File: src/rtl/id_ex_stage_if.sv
// rtl/id_ex_stage_if.sv - ID/EX stage bus: decoded ID operands in, registered EX operands and stall out
//
// master: the ID/EX environment (drives id_*, observes stall and ex_*)
// slave : the id_ex_stage register itself (consumes id_*, drives stall and ex_*)
//   id_valid, id_pc, id_rs1_data, id_rs2_data, id_imm   decoded instruction from ID
//   id_rs1, id_rs2, id_rd, id_uses_rs1, id_uses_rs2     register indices and usage flags
//   id_ctrl  {reg_write, mem_read, mem_write, mem_to_reg, branch, alu_src, alu_op[2:0]}
//   stall    combinational load-use stall to PC and IF/ID
//   ex_*     registered copies presented to EX and the forwarding unit
interface id_ex_stage_if #(
    parameter int XLEN = 64
);
    logic            id_valid;
    logic [XLEN-1:0] id_pc;
    logic [XLEN-1:0] id_rs1_data;
    logic [XLEN-1:0] id_rs2_data;
    logic [XLEN-1:0] id_imm;
    logic [4:0]      id_rs1;
    logic [4:0]      id_rs2;
    logic [4:0]      id_rd;
    logic            id_uses_rs1;
    logic            id_uses_rs2;
    logic [8:0]      id_ctrl;

    logic            stall;
    logic            ex_valid;
    logic [XLEN-1:0] ex_pc;
    logic [XLEN-1:0] ex_rs1_data;
    logic [XLEN-1:0] ex_rs2_data;
    logic [XLEN-1:0] ex_imm;
    logic [4:0]      ex_rs1;
    logic [4:0]      ex_rs2;
    logic [4:0]      ex_rd;
    logic [8:0]      ex_ctrl;

    modport master (
        output id_valid, id_pc, id_rs1_data, id_rs2_data, id_imm,
               id_rs1, id_rs2, id_rd, id_uses_rs1, id_uses_rs2, id_ctrl,
        input  stall, ex_valid, ex_pc, ex_rs1_data, ex_rs2_data, ex_imm,
               ex_rs1, ex_rs2, ex_rd, ex_ctrl
    );

    modport slave (
        input  id_valid, id_pc, id_rs1_data, id_rs2_data, id_imm,
               id_rs1, id_rs2, id_rd, id_uses_rs1, id_uses_rs2, id_ctrl,
        output stall, ex_valid, ex_pc, ex_rs1_data, ex_rs2_data, ex_imm,
               ex_rs1, ex_rs2, ex_rd, ex_ctrl
    );
endinterface

File: src/rtl/id_ex_stage.sv
// rtl/id_ex_stage.sv - ID/EX pipeline register with load-use hazard detection and bubble insertion
//
// Ports:
//   clk, rst_n   core clock (rising edge), asynchronous active-low reset
//   bus          id_ex_stage_if.slave: ID operands in, stall and EX operands out
//   flush        taken branch/jump resolved downstream; the ID instruction becomes a bubble
//   hold         global freeze; every register keeps its value
//   stall_count  saturating count of inserted load-use bubbles
module id_ex_stage #(
    parameter int XLEN  = 64,
    parameter int CNT_W = 32
) (
    input  logic             clk,
    input  logic             rst_n,
    id_ex_stage_if.slave     bus,
    input  logic             flush,
    input  logic             hold,
    output logic [CNT_W-1:0] stall_count
);
    // Control bundle bit positions
    localparam int CTRL_MEM_READ = 7;

    logic             ex_valid_q,    ex_valid_d;
    logic [XLEN-1:0]  ex_pc_q,       ex_pc_d;
    logic [XLEN-1:0]  ex_rs1_data_q, ex_rs1_data_d;
    logic [XLEN-1:0]  ex_rs2_data_q, ex_rs2_data_d;
    logic [XLEN-1:0]  ex_imm_q,      ex_imm_d;
    logic [4:0]       ex_rs1_q,      ex_rs1_d;
    logic [4:0]       ex_rs2_q,      ex_rs2_d;
    logic [4:0]       ex_rd_q,       ex_rd_d;
    logic [8:0]       ex_ctrl_q,     ex_ctrl_d;
    logic [CNT_W-1:0] stall_count_q, stall_count_d;

    logic load_use;
    logic rs1_hit;
    logic rs2_hit;

    // A load in EX whose result an ID reader needs cannot be forwarded in time.
    // Loads to x0 are excluded since x0 is never written.
    always_comb begin
        rs1_hit  = bus.id_uses_rs1 && (bus.id_rs1 == ex_rd_q);
        rs2_hit  = bus.id_uses_rs2 && (bus.id_rs2 == ex_rd_q);
        load_use = ex_valid_q && ex_ctrl_q[CTRL_MEM_READ] && (ex_rd_q != 5'd0) &&
                   (rs1_hit || rs2_hit) && bus.id_valid;
    end

    always_comb begin
        ex_valid_d    = ex_valid_q;
        ex_pc_d       = ex_pc_q;
        ex_rs1_data_d = ex_rs1_data_q;
        ex_rs2_data_d = ex_rs2_data_q;
        ex_imm_d      = ex_imm_q;
        ex_rs1_d      = ex_rs1_q;
        ex_rs2_d      = ex_rs2_q;
        ex_rd_d       = ex_rd_q;
        ex_ctrl_d     = ex_ctrl_q;
        stall_count_d = stall_count_q;

        if (!hold) begin
            // Data fields always track ID so bubble contents stay deterministic.
            ex_pc_d       = bus.id_pc;
            ex_rs1_data_d = bus.id_rs1_data;
            ex_rs2_data_d = bus.id_rs2_data;
            ex_imm_d      = bus.id_imm;
            ex_rs1_d      = bus.id_rs1;
            ex_rs2_d      = bus.id_rs2;
            ex_rd_d       = bus.id_rd;

            if (flush || load_use) begin
                // Zero ctrl guarantees reg_write=0 and mem_read=0 downstream.
                ex_valid_d = 1'b0;
                ex_ctrl_d  = 9'd0;
            end else begin
                ex_valid_d = bus.id_valid;
                ex_ctrl_d  = bus.id_valid ? bus.id_ctrl : 9'd0;
            end

            if (!flush && load_use && (stall_count_q != {CNT_W{1'b1}})) begin
                stall_count_d = stall_count_q + CNT_W'(1);
            end
        end
    end

    always_ff @(posedge clk or negedge rst_n) begin
        if (!rst_n) begin
            ex_valid_q    <= 1'b0;
            ex_pc_q       <= '0;
            ex_rs1_data_q <= '0;
            ex_rs2_data_q <= '0;
            ex_imm_q      <= '0;
            ex_rs1_q      <= 5'd0;
            ex_rs2_q      <= 5'd0;
            ex_rd_q       <= 5'd0;
            ex_ctrl_q     <= 9'd0;
            stall_count_q <= '0;
        end else begin
            ex_valid_q    <= ex_valid_d;
            ex_pc_q       <= ex_pc_d;
            ex_rs1_data_q <= ex_rs1_data_d;
            ex_rs2_data_q <= ex_rs2_data_d;
            ex_imm_q      <= ex_imm_d;
            ex_rs1_q      <= ex_rs1_d;
            ex_rs2_q      <= ex_rs2_d;
            ex_rd_q       <= ex_rd_d;
            ex_ctrl_q     <= ex_ctrl_d;
            stall_count_q <= stall_count_d;
        end
    end

    // Stall is independent of hold so PC and IF/ID stay frozen across a freeze.
    assign bus.stall       = load_use && !flush;
    assign bus.ex_valid    = ex_valid_q;
    assign bus.ex_pc       = ex_pc_q;
    assign bus.ex_rs1_data = ex_rs1_data_q;
    assign bus.ex_rs2_data = ex_rs2_data_q;
    assign bus.ex_imm      = ex_imm_q;
    assign bus.ex_rs1      = ex_rs1_q;
    assign bus.ex_rs2      = ex_rs2_q;
    assign bus.ex_rd       = ex_rd_q;
    assign bus.ex_ctrl     = ex_ctrl_q;
    assign stall_count     = stall_count_q;
endmodule

File: src/flat_wrapper.sv
// flat-port wrapper written by rule: the top's interface ports become plain ports
module id_ex_stage_flat 
#(
    parameter int XLEN  = 64,
    parameter int CNT_W = 32
)
  (clk, rst_n, flush, hold, stall_count, bus_id_valid, bus_id_pc, bus_id_rs1_data, bus_id_rs2_data, bus_id_imm, bus_id_rs1, bus_id_rs2, bus_id_rd, bus_id_uses_rs1, bus_id_uses_rs2, bus_id_ctrl, bus_stall, bus_ex_valid, bus_ex_pc, bus_ex_rs1_data, bus_ex_rs2_data, bus_ex_imm, bus_ex_rs1, bus_ex_rs2, bus_ex_rd, bus_ex_ctrl);
  id_ex_stage_if #(.XLEN(XLEN)) bus_i ();
  input  logic clk;
  input  logic rst_n;
  input  logic flush;
  input  logic hold;
  output logic [CNT_W-1:0] stall_count;
  input wire logic [$bits(bus_i.id_valid)-1:0] bus_id_valid;
  input wire logic [$bits(bus_i.id_pc)-1:0] bus_id_pc;
  input wire logic [$bits(bus_i.id_rs1_data)-1:0] bus_id_rs1_data;
  input wire logic [$bits(bus_i.id_rs2_data)-1:0] bus_id_rs2_data;
  input wire logic [$bits(bus_i.id_imm)-1:0] bus_id_imm;
  input wire logic [$bits(bus_i.id_rs1)-1:0] bus_id_rs1;
  input wire logic [$bits(bus_i.id_rs2)-1:0] bus_id_rs2;
  input wire logic [$bits(bus_i.id_rd)-1:0] bus_id_rd;
  input wire logic [$bits(bus_i.id_uses_rs1)-1:0] bus_id_uses_rs1;
  input wire logic [$bits(bus_i.id_uses_rs2)-1:0] bus_id_uses_rs2;
  input wire logic [$bits(bus_i.id_ctrl)-1:0] bus_id_ctrl;
  output wire logic [$bits(bus_i.stall)-1:0] bus_stall;
  output wire logic [$bits(bus_i.ex_valid)-1:0] bus_ex_valid;
  output wire logic [$bits(bus_i.ex_pc)-1:0] bus_ex_pc;
  output wire logic [$bits(bus_i.ex_rs1_data)-1:0] bus_ex_rs1_data;
  output wire logic [$bits(bus_i.ex_rs2_data)-1:0] bus_ex_rs2_data;
  output wire logic [$bits(bus_i.ex_imm)-1:0] bus_ex_imm;
  output wire logic [$bits(bus_i.ex_rs1)-1:0] bus_ex_rs1;
  output wire logic [$bits(bus_i.ex_rs2)-1:0] bus_ex_rs2;
  output wire logic [$bits(bus_i.ex_rd)-1:0] bus_ex_rd;
  output wire logic [$bits(bus_i.ex_ctrl)-1:0] bus_ex_ctrl;
  assign bus_i.id_valid = bus_id_valid;
  assign bus_i.id_pc = bus_id_pc;
  assign bus_i.id_rs1_data = bus_id_rs1_data;
  assign bus_i.id_rs2_data = bus_id_rs2_data;
  assign bus_i.id_imm = bus_id_imm;
  assign bus_i.id_rs1 = bus_id_rs1;
  assign bus_i.id_rs2 = bus_id_rs2;
  assign bus_i.id_rd = bus_id_rd;
  assign bus_i.id_uses_rs1 = bus_id_uses_rs1;
  assign bus_i.id_uses_rs2 = bus_id_uses_rs2;
  assign bus_i.id_ctrl = bus_id_ctrl;
  assign bus_stall = bus_i.stall;
  assign bus_ex_valid = bus_i.ex_valid;
  assign bus_ex_pc = bus_i.ex_pc;
  assign bus_ex_rs1_data = bus_i.ex_rs1_data;
  assign bus_ex_rs2_data = bus_i.ex_rs2_data;
  assign bus_ex_imm = bus_i.ex_imm;
  assign bus_ex_rs1 = bus_i.ex_rs1;
  assign bus_ex_rs2 = bus_i.ex_rs2;
  assign bus_ex_rd = bus_i.ex_rd;
  assign bus_ex_ctrl = bus_i.ex_ctrl;
  id_ex_stage #(.XLEN(XLEN), .CNT_W(CNT_W)) u_core (.clk(clk), .rst_n(rst_n), .bus(bus_i), .flush(flush), .hold(hold), .stall_count(stall_count));
endmodule
File: config.mk
export PLATFORM = asap7
export DESIGN_NAME = id_ex_stage_flat
export DESIGN_NICKNAME = d
export VERILOG_FILES = /design/src/rtl/id_ex_stage_if.sv /design/src/rtl/id_ex_stage.sv /design/src/flat_wrapper.sv
export SDC_FILE = /design/constraint.sdc
export NUM_CORES = 1
export LEC_CHECK = 0
export BUFFER_PORTS_ARGS = -buffer_cell BUFx4_ASAP7_75t_R
export CAP_MARGIN = 40
export CORE_MARGIN = 1
export CORE_UTILIZATION = 46
export CORNER = TC
export CTS_CLUSTER_DIAMETER = 50
export DETAILED_ROUTE_END_ITERATION = 7
export PLACE_DENSITY = 0.8
export SYNTH_ARGS = -nofsm -noshare
export SYNTH_HDL_FRONTEND = slang
export SYNTH_SLANG_ARGS = --single-unit
File: constraint.sdc
# times in ps, capacitances in fF
create_clock -name clk -period 340 [get_ports clk]
set_input_delay 68 -clock clk [delete_from_list [all_inputs] [get_ports clk]]
set_output_delay 68 -clock clk [all_outputs]
set_load 3 [all_outputs]
==> metrics.csv, run 1 <==
stage;metric;value;unit
detailed_routing;drt_iter0_drc;402;
detailed_routing;wl_m4;1132;um
worst_setup_path;rr_startpoint;u_core.bus.ex_rd[0]$_DFFE_PN0N_;
worst_setup_path;arrival;348;ps
sta;fmax;2.401;GHz
clock_tree;clk_latency;98;ps
synthesis;synth-seq-cells;313;
worst_setup_path;crit_path_end;bus_stall;
worst_setup_path;r2r-end;u_core.stall_count[15]$_DFFE_PN0P_;
die;fp.dieW;22.85;um
hold_path;hold_class;input pin to register;
detailed_routing;avgRoutedWirePerCell;2.232;um
clock_tree;clock_sinks;313;
cells_and_area;antennaDiodeCount;0;
detailed_routing;wirelength_m2;1782;um
global_route;grt_pass1_vias;16720;
cells_and_area;mostFrequentLayoutCells;602 x BUFx4, 321 x INVx1, 313 x DFFASRHQNx1, 313 x TIEHIx1, 296 x BUFx2;
detailed_routing;drc_errors;0;
clock_tree;clock_path_buffers;3;
clock_tree;clockRootBuffer;BUFx4;
outcome;violations;negative setup slack;
place;dp.cells;2417;
sta;final_max_slew_viol_count;0;
clock_tree;cts-buffers-inserted;38;
detailed_routing;via_per_inst;6.315;
sta;finalClockSkew;6.938;ps
cells_and_area;syn2layout_area_growth;55.56;%
cells_and_area;finalNetCount;2886;
synthesis;synthAdderAreaFrac;0;
synthesis;yosysWarnings;1;
worst_setup_path;path_class;register to primary output;
detailed_routing;drt-pass1-iter-count;5;
sta;fin_crit;416.4;ps
sta;maxSlewHeadroom;0.1136;
synthesis;synth_comb_area_leader;simple AND/OR/NAND/NOR gates;
sta;finalHoldViolCount;0;
sta;rsz0062_at_grt;yes;
die;start_util;0.4688;
synthesis;syn_inst;1368;
die;die-height;22.85;um
worst_setup_path;cp-start-kind;register;
sta;fin_ws;-76.42;ps
clock_tree;clk_pin_slew;17;ps
worst_setup_path;cp-end-kind;primary output;
place;placed_cell_area;279.8;um^2
clock_tree;tritoncts;done;
die;core;426.6;um^2
die;io_pins;601;
flow_run;max_cap_violations;0;
worst_setup_path;worstPathMaxFanout;4;
worst_setup_path;critPathRequiredTime;272;ps
cells_and_area;design_area;311.1;um^2
power_and_ir_drop;ir_worst_vdd;4822;uV
synthesis;synthXorXnorAreaFrac;0.02676;
place;io_buffer_count;600;
cells_and_area;fillCellCount;1746;
synthesis;synth_top_area_cell;DFFASRHQNx1;
die;dieArea;522.1;um^2
hold_path;hold_path_startpoint;bus_id_rs2_data[55];
die;row_count;76;
power_and_ir_drop;power.leakage;247.5;nW
worst_setup_path;startpoint;u_core.bus.ex_rd[0]$_DFFE_PN0N_;
cells_and_area;final_common_cell;BUFx4;
global_route;track_usage;0.1404;
cells_and_area;drive_above_1_share;0.4990;
detailed_routing;drt-total-wl;6190;um
synthesis;yosys.area_share.simple;0.1525;
global_route;gr-total-overflow;0;
detailed_routing;ant_nets;0;
detailed_routing;m3_wirelength;2842;um
global_route;grt_max_degree;157;
sta;finalSetupViolCount;1;
worst_setup_path;ff2ff_path_depth;8;
detailed_routing;dr_total_vias;17510;
synthesis;ys_seq_area_frac;0.5933;
clock_tree;h-tree-depth;2;
global_route;grt_pass1_wl;9377;um
synthesis;synthTopCellsByArea;DFFASRHQNx1 59%, AND2x2 12%, AO21x1 12%, INVx1 7.0%, BUFx2 2.2%;
worst_setup_path;ff2ff_setup_slack;4;ps
synthesis;postSynthAreaPerCell;0.1462;um^2
outcome;status;complete, but fails checks;
place;hpwl;4374;um
place;gp_congestion;0.5750;
synthesis;yosysUniqueCellTypes;31;
synthesis;synth.top_cell.area_share;0.5933;
power_and_ir_drop;p_total;2.543;mW
power_and_ir_drop;p_per_area;8176;nW/um^2
synthesis;synth-compound-area-share;0.1329;
sta;tightest_slew;283.6;ps
sta;min_period_over_period;1.225;
synthesis;synth.cell_area;200.0;um^2
cells_and_area;layoutNonFillerInstCount;2773;
-- routing by layer --
layer  vias to the layer above  global-route usage  part of all wire
M4                         386             0.08426              0.18
M2                        9118              0.2844              0.29
M6                           0                   0                 0
M3                        1754              0.2690              0.46
M1                        6252                   -                 -
M7                           -                   0                 0
M5                           2             0.06001             0.070
-- worst max-delay path, cell delays in order (launching register included) --
cell,delay (ps)
DFFASRHQNx1,74
XOR2x2,43
AND4x1,28
AO32x1,31
BUFx3,21
AND4x1,31
BUFx6f,21
-- power breakdown --
group / total, mW / internal [mW] / switching [mW]
clock network: 0.852 / 0.474 / 0.379
logic: 0.718 / 0.383 / 0.334
registers: 0.973 / 0.945 / 0.0284
total: 2.54 / 1.80 / 0.741
-- kinds of logic after synthesis --
logic type	after synthesis
compound gates	295
flops	313
simple gates	341
xor+xnor	32
buf+inv	386
other cells	1
-- registers in the layout, summed over array words and instances (netlist names) --
register,flops
u_core.bus.ex_imm,64
u_core.bus.ex_rs2_data,64
u_core.bus.ex_valid,1
u_core.bus.ex_pc,64
u_core.bus.ex_rd,5
u_core.bus.ex_ctrl,9
u_core.bus.ex_rs2,5
u_core.bus.ex_rs1,5
u_core.stall_count,32
u_core.bus.ex_rs1_data,64
-- stage by stage --
stage	hold slack, ps	setup slack [ps]	util	setup TNS (ps)
global route	1.205	-94.20	0.7292	-114.1
detailed placement	68.16	-10.44	0.6560	-59.12
CTS	7.103	-85.14	0.7256	-86.20
finish	12.12	-76.42	0.7292	-76.42
floorplan	46.84	9.220	-	0
global placement	67.38	-8.164	0.6560	-23.30
-- synth_stat cells, drive strengths merged --
cell,count
TIEHI,1
OR5,4
AND2,277
INV,323
OA21,2
NAND3,2
OR2,1
AO22,9
AND4,9
NOR2,11
AOI211,1
OR3,6
OAI21,1
AND5,3
NAND2,2
AO32,1
XNOR2,23
OA211,1
OR4,8
BUF,63
XOR2,9
AND3,18
AOI21,6
DFFASRHQN,313
AO21,274
-- worst min path at each step --
stage,endpoint,slack (ps),depth (start not counted)
2_1_floorplan,u_core.bus.ex_ctrl[0]$_DFFE_PN0N_,47,0
3_3_place_gp,u_core.stall_count[29]$_DFFE_PN0P_,67,1
3_5_place_dp,u_core.stall_count[29]$_DFFE_PN0P_,68,1
4_1_cts,u_core.bus.ex_rs2_data[31]$_DFFE_PN0N_,7,3
5_1_grt,u_core.bus.ex_rs2_data[55]$_DFFE_PN0N_,1,3
6_report,u_core.bus.ex_rs2_data[55]$_DFFE_PN0N_,12,3
-- what timing repair did --
| action | 4_1_cts | 5_1_grt |
|---|---|---|
| cloned | 0 | 2 |
| pin swaps | 6 | 8 |
| setup endpoints to repair | 1 | 19 |
| setup buffers | 2 | 8 |
| endpoints found under the hold margin | 329 | 0 |
| hold buffers | 282 | 0 |
| resized for setup | 5 | 8 |
-- final cells by class --
class,instances,area (um^2),area share
timing repair buffer,942,88.57,0.2847
clock buffer,60,8.704,0.02798
inverter,323,14.19,0.04560
clock inverter,2,0.1604,0.0005156
sequential,313,118.7,0.3814
tap,152,4.432,0.01425
tie,313,13.69,0.04401
multi-input combinational,668,62.68,0.2015
Note: power is estimated with default switching activity, not from simulation.
==> run 2: changes to the inputs <==
==> constraint.sdc (replaced) <==
# times in ps, capacitances in fF
create_clock -name clk -period 340 [get_ports clk]
set_input_delay 51 -clock clk [delete_from_list [all_inputs] [get_ports clk]]
set_output_delay 51 -clock clk [all_outputs]
set_load 3 [all_outputs]
==> run 2 against run 1 <==
  * The flow still finishes with violations (negative setup slack)
  * Worst setup slack improved by 9.5 ps
  * Die area did not move
  * Critical path depth did not move
  * Final cell count rose by 10%
  * Total power rose by 5.0%
  * Clock power rose by 6.8%
  * Critical endpoint unchanged
  * Wire length rose by 14%
  * Largest cell class unchanged
  * Sequential power barely moved
  * Hold slack got worse by 0.32 ps
  * Flip-flop and latch count did not move
  * First-iteration DRC count rose by 12%
  * Global-route usage rose by 1.4 points
==> metrics.csv, run 2 (synthesis gave the netlist of run 1 again) <==
stage;metric;value;unit
sta;tns;-67.82;ps
place;hpwl;4353;um
sta;final_max_slew_viol_count;0;
worst_setup_path;rr_startpoint;u_core.bus.ex_rd[0]$_DFFE_PN0N_;
hold_path;hold_path_depth;4;
die;io_pins;601;
place;gp_congestion;0.5833;
worst_setup_path;cp-end-kind;primary output;
cells_and_area;drive_above_1_share;0.5497;
sta;fin_ws;-66.96;ps
cells_and_area;syn2layout_area_growth;66.39;%
detailed_routing;dr_total_vias;19300;
detailed_routing;drc_errors;0;
hold_path;hold_class;input pin to register;
sta;min_period_over_period;1.197;
cells_and_area;finalNetCount;3158;
die;dieArea;522.1;um^2
clock_tree;cts-buffers-inserted;37;
power_and_ir_drop;switching_share;0.2929;
global_route;grt_pass1_vias;18240;
die;die-height;22.85;um
worst_setup_path;r2r-end;u_core.stall_count[26]$_DFFE_PN0P_;
power_and_ir_drop;combPwrFrac;0.294;
place;io_buffer_count;600;
worst_setup_path;ff2ff_path_depth;8;
detailed_routing;drt-pass1-iter-count;5;
worst_setup_path;critPathRequiredTime;289;ps
power_and_ir_drop;p_per_area;8024;nW/um^2
cells_and_area;mostFrequentLayoutCells;602 x BUFx4, 579 x BUFx2, 321 x INVx1;
clock_tree;tritoncts;done;
detailed_routing;m3_wirelength;3469;um
power_and_ir_drop;power.leakage;267.7;nW
die;core;426.6;um^2
detailed_routing;wl_m4;1250;um
detailed_routing;drt-total-wl;7083;um
cells_and_area;design_area;332.7;um^2
detailed_routing;ant_nets;0;
sta;rsz0062_at_grt;yes;
clock_tree;clockRootBuffer;BUFx4;
power_and_ir_drop;intPower;1.888;mW
clock_tree;clock_sinks;313;
detailed_routing;wirelength_m2;1939;um
detailed_routing;drt_iter0_drc;452;
sta;tightest_slew;252.1;ps
die;fp.dieW;22.85;um
worst_setup_path;ff2ff_setup_slack;-0.9;ps
sta;finalSetupViolCount;2;
cells_and_area;final_common_cell;BUFx4;
sta;maxSlewHeadroom;0.2121;
global_route;track_usage;0.1544;
power_and_ir_drop;seq_power_share;0.366;
die;start_util;0.4688;
cells_and_area;antennaDiodeCount;0;
hold_path;min_to;u_core.bus.ex_pc[19]$_DFFE_PN0N_;
worst_setup_path;arrival;356;ps
outcome;status;complete, but fails checks;
power_and_ir_drop;p_sw;782.0;uW
place;placed_cell_area;278.7;um^2
worst_setup_path;cp-start-kind;register;
clock_tree;clk_latency;99;ps
sta;fin_crit;407.0;ps
global_route;gr-total-overflow;0;
power_and_ir_drop;p_clk_frac;0.341;
hold_path;hold_path_startpoint;bus_id_pc[19];
clock_tree;h-tree-depth;2;
flow_run;max_cap_violations;0;
global_route;grt_pass1_wl;10270;um
detailed_routing;avgRoutedWirePerCell;2.322;um
sta;finalHoldViolCount;0;
power_and_ir_drop;ir_worst_vdd;3733;uV
worst_setup_path;worstPathMaxFanout;4;
die;row_count;76;
clock_tree;clk_pin_slew;16;ps
sta;finalClockSkew;6.445;ps
detailed_routing;via_per_inst;6.328;
global_route;grt_max_degree;169;
power_and_ir_drop;p_total;2.670;mW
worst_setup_path;path_class;register to primary output;
clock_tree;clock_path_buffers;3;
sta;fmax;2.457;GHz
outcome;violations;negative setup slack;
## run 2: changes by cell type in the layout (fill, tap and decap cells not counted)
cell / previous run / this run
INVx4: 2 / 1
BUFx10: 1 / 3
BUFx12f: 0 / 2
AND3x4: 2 / 10
BUFx8: 42 / 44
AND2x4: 1 / 2
AND3x2: 2 / 1
AND5x1: 3 / 2
BUFx3: 47 / 37
AND5x2: 0 / 1
BUFx24: 2 / 1
AND3x1: 14 / 7
BUFx2: 296 / 579
AND2x2: 276 / 275
## run 2: power by group through the flow
stage	sequential, mW	clock, mW	combinational, mW
2_1_floorplan	0.987	0	0.344
3_3_place_gp	0.989	0	0.644
3_5_place_dp	0.991	0	0.647
4_1_cts	0.973	0.902	0.748
5_1_grt	0.979	0.944	0.811
6_report	0.976	0.910	0.784
## run 2: cell type report
class	instances	area, um^2
inverters	323	14.19
tie cells	313	13.69
clock buffers	65	9.535
repair buffers	1215	108.3
well taps	152	4.432
fillers	1435	93.87
flip-flops and latches	313	118.7
multi-input cells	668	63.83
clock inverters	1	0.07290
## run 2: through the flow
stage	utilization	cells	hold slack (ps)	setup slack (ps)
floorplan	-	1680	29.84	9.220
global placement	0.6534	2407	61.73	14.60
detailed placement	0.6534	2407	62.61	11.09
CTS	0.7627	2972	-23.73	-71.82
global route	0.7800	3050	3.986	-83.17
finish	0.7800	3050	11.79	-66.96
## run 2: worst max path at each step
| stage | endpoint | start | slack (ps) | cells past startpoint |
|---|---|---|---|---|
| 2_1_floorplan | u_core.stall_count[28]$_DFFE_PN0P_ | u_core.stall_count[1]$_DFFE_PN0P_ | 9 | 6 |
| 5_1_grt | bus_stall | u_core.bus.ex_rd[0]$_DFFE_PN0N_ | -83 | 6 |
| 4_1_cts | bus_stall | u_core.bus.ex_rd[0]$_DFFE_PN0N_ | -72 | 6 |
| 6_report | bus_stall | u_core.bus.ex_rd[0]$_DFFE_PN0N_ | -67 | 6 |
| 3_3_place_gp | u_core.stall_count[25]$_DFFE_PN0P_ | bus_id_rs2[4] | 15 | 8 |
| 3_5_place_dp | u_core.stall_count[3]$_DFFE_PN0P_ | bus_id_rs2[4] | 11 | 8 |
## run 2: what timing repair did
action | in CTS | in global routing
hold endpoints to repair | 375 | 34
setup buffers | 3 | 9
gates resized for setup | 10 | 14
pin swaps | 5 | 6
endpoints found under the setup margin | 1 | 22
cloned | 0 | 1
hold buffers | 496 | 68
## run 2: per-layer routing
| metal | global-route usage | share of wire |
|---|---|---|
| M7 | 0 | 0 |
| M6 | 0 | 0 |
| M5 | 0.05849 | 0.060 |
| M4 | 0.09191 | 0.18 |
| M3 | 0.3123 | 0.49 |
| M2 | 0.3004 | 0.27 |
## run 2: critical path, stage by stage (launching register included)
cell	delay, ps
DFFASRHQNx1	75
XOR2x2	42
AND4x1	29
AO32x1	35
BUFx3	23
AND4x1	31
BUFx6f	20
==> run 3: changes to the inputs <==
--- a/config.mk
+++ b/config.mk
@@ -5,12 +5,14 @@
 export SDC_FILE = /design/constraint.sdc
 export NUM_CORES = 1
 export LEC_CHECK = 0
+export ABC_AREA = 1
 export BUFFER_PORTS_ARGS = -buffer_cell BUFx4_ASAP7_75t_R
 export CAP_MARGIN = 40
 export CORE_MARGIN = 1
-export CORE_UTILIZATION = 46
+export CORE_UTILIZATION = 47
 export CORNER = TC
 export CTS_CLUSTER_DIAMETER = 50
+export CTS_CLUSTER_SIZE = 16
 export DETAILED_ROUTE_END_ITERATION = 7
 export PLACE_DENSITY = 0.8
 export SYNTH_ARGS = -nofsm -noshare
==> run 3 against run 2 <==
  * Non-clock buffer count is 133 lower
  * Largest cell class unchanged
  * Final cell count shrank 1.1%
  * Combinational power shrank 4.7%
  * The flow still finishes with violations (negative setup slack)
==> metrics.csv, run 3 <==
stage;metric;value;unit
outcome;status;complete, but fails checks;
outcome;violations;negative setup slack;
synthesis;yosysUniqueCellTypes;34;
detailed_routing;drt_iter0_drc;553;
sta;rsz0062_at_grt;yes;
cells_and_area;mostFrequentLayoutCells;598 x BUFx4, 435 x BUFx2, 321 x NOR2x1;
detailed_routing;wirelength_m2;2045;um
clock_tree;clk_latency;94;ps
cells_and_area;antennaDiodeCount;0;
die;fp.dieW;23.59;um
detailed_routing;wl_m4;1346;um
detailed_routing;drc_errors;0;
clock_tree;clock_sinks;313;
die;start_util;0.4765;
clock_tree;tritoncts;done;
worst_setup_path;critPathRequiredTime;289;ps
synthesis;synthTopCellsByCount;321 x NOR2x1, 313 x DFFASRHQNx1, 308 x INVx1;
power_and_ir_drop;power.leakage;253.3;nW
global_route;grt_pass1_vias;18010;
detailed_routing;dr_total_vias;19850;
cells_and_area;drive_above_1_share;0.4150;
worst_setup_path;cp-end-kind;primary output;
flow_run;max_cap_violations;0;
synthesis;yosysWarnings;1;
sta;final_max_slew_viol_count;0;
clock_tree;clk_pin_slew;17;ps
hold_path;hold_class;input pin to register;
synthesis;synthTopCellsByArea;DFFASRHQNx1 54%, NOR2x1 13%, AO21x1 11%, INVx1 6.2%, NOR3x1 2.3%;
synthesis;synth-seq-cells;313;
sta;fin_crit;375.1;ps
die;dieArea;556.3;um^2
synthesis;ys_seq_area_frac;0.5418;
sta;finalClockSkew;10.99;ps
synthesis;synth.cell_area;219.0;um^2
global_route;gr-total-overflow;0;
global_route;track_usage;0.1450;
synthesis;synth_top_area_cell;DFFASRHQNx1;
sta;finalHoldViolCount;0;
place;gp_congestion;0.5760;
cells_and_area;design_area;336.1;um^2
sta;fin_ws;-35.06;ps
die;row_count;79;
sta;fmax;2.666;GHz
synthesis;postSynthAreaPerCell;0.1443;um^2
clock_tree;cts-buffers-inserted;23;
cells_and_area;finalNetCount;3145;
synthesis;synth.top_cell.area_share;0.5418;
die;die-height;23.59;um
synthesis;dominantRegCellSynth;DFFASRHQNx1;
sta;tightest_slew;292.0;ps
detailed_routing;avgRoutedWirePerCell;2.396;um
global_route;grt_max_degree;109;
clock_tree;clockRootBuffer;BUFx8;
clock_tree;h-tree-depth;1;
place;pre_cts_slack;8.054;ps
synthesis;async_flop_share;1.000;
worst_setup_path;arrival;324;ps
place;hpwl;4673;um
global_route;grt_pass1_wl;10340;um
worst_setup_path;cp-start-kind;register;
detailed_routing;ant_nets;0;
die;core;459.6;um^2
place;io_buffer_count;600;
detailed_routing;drt-total-wl;7225;um
worst_setup_path;worstPathMaxFanout;4;
power_and_ir_drop;ir_worst_vdd;6245;uV
detailed_routing;via_per_inst;6.581;
clock_tree;clock_path_buffers;3;
sta;maxSlewHeadroom;0.08753;
worst_setup_path;ff2ff_setup_slack;10;ps
detailed_routing;drt-pass1-iter-count;4;
cells_and_area;final_common_cell;BUFx4;
synthesis;syn_inst;1518;
die;io_pins;601;
power_and_ir_drop;p_per_area;7663;nW/um^2
sta;min_period_over_period;1.103;
synthesis;synth_most_common_cell;NOR2x1;
place;placed_cell_area;295.7;um^2
worst_setup_path;path_class;register to primary output;
cells_and_area;syn2layout_area_growth;53.48;%
sta;finalSetupViolCount;1;
detailed_routing;m3_wirelength;3466;um
==> run 3: cell count changes after synthesis, sizes merged, moves of 19 or more <==
cell   before  now
NOR3        0   33
NAND2       2   29
AND2      277    7
NOR2       11  342
AOI21       6   34
XNOR2      23    4
==> run 3: worst max-delay path, stage by stage (launching register included) <==
cell,delay (ps)
DFFASRHQNx1,77
BUFx3,29
INVx2,8
OR3x1,30
OAI21x1,16
INVx1,13
OAI21x1,12
NOR2x1,21
BUFx6f,23
==> run 3: final timing paths <==
path	start	to	cells after the start
max in group asynchronous	rst_n	u_core.bus.ex_rs2_data[39]$_DFFE_PN0N_	4
min reg2reg	u_core.stall_count[31]$_DFFE_PN0P_	u_core.stall_count[31]$_DFFE_PN0P_	1
max reg2reg	u_core.bus.ex_rd[3]$_DFFE_PN0N_	u_core.stall_count[25]$_DFFE_PN0P_	12
min	bus_id_pc[52]	u_core.bus.ex_pc[52]$_DFFE_PN0N_	3
max	u_core.bus.ex_rd[3]$_DFFE_PN0N_	bus_stall	8
min in group asynchronous	rst_n	u_core.bus.ex_pc[48]$_DFFE_PN0N_	3
==> run 3: per-layer routing <==
metal,GRT usage,vias to the layer above,part of all wire
M3,0.2901,2149,0.48
M6,0,0,0
M7,0,-,0
M4,0.07702,375,0.19
M1,-,6927,-
M2,0.3102,10400,0.28
M5,0.03909,0,0.051
==> run 3: repair_timing <==
| action | in CTS | in global routing |
|---|---|---|
| setup endpoints to repair | 1 | 3 |
| gates resized for setup | 2 | 6 |
| hold buffers | 379 | 56 |
| gates cloned | 0 | 1 |
| endpoints found under the hold margin | 380 | 56 |
| pin swaps | 6 | 3 |
| setup buffers | 9 | 4 |
==> run 3: final cells by class <==
| type | count | area, um^2 |
|---|---|---|
| Tie cell | 313 | 13.69 |
| Inverter | 327 | 14.62 |
| Timing Repair Buffer | 1082 | 98.60 |
| Sequential cell | 313 | 118.7 |
| Clock inverter | 2 | 0.2624 |
| Fill cell | 1692 | 123.5 |
| Multi-Input combinational cell | 798 | 78.72 |
| Clock buffer | 23 | 6.940 |
| Tap cell | 158 | 4.607 |
==> run 3: cell families after synthesis <==
logic type,count (synthesis),synth area share
XOR/XNOR,24,0.01771
buffers and inverters,406,0.09854
AND/OR/NAND/NOR,434,0.1969
AO/OA/AOI/OAI,340,0.1449
other,1,0.0001997
flip-flops,313,0.5418
==> run 3: through the flow <==
step	TNS [ps]	power (mW)	hold slack, ps	utilization	cells
after floorplan	0	1.334	29.84	-	1830
after global placement	0	1.639	61.66	0.6434	2542
after detailed placement	0	1.644	62.36	0.6434	2542
after CTS	-39.91	2.540	0.01765	0.7210	2955
after global routing	-78.20	2.638	-1.766	0.7313	3016
final	-35.06	2.576	1.726	0.7313	3016
==> run 3: power by group <==
part	switching, mW	internal [mW]
clock network	0.391	0.437
registers	0.0746	0.926
logic	0.361	0.386
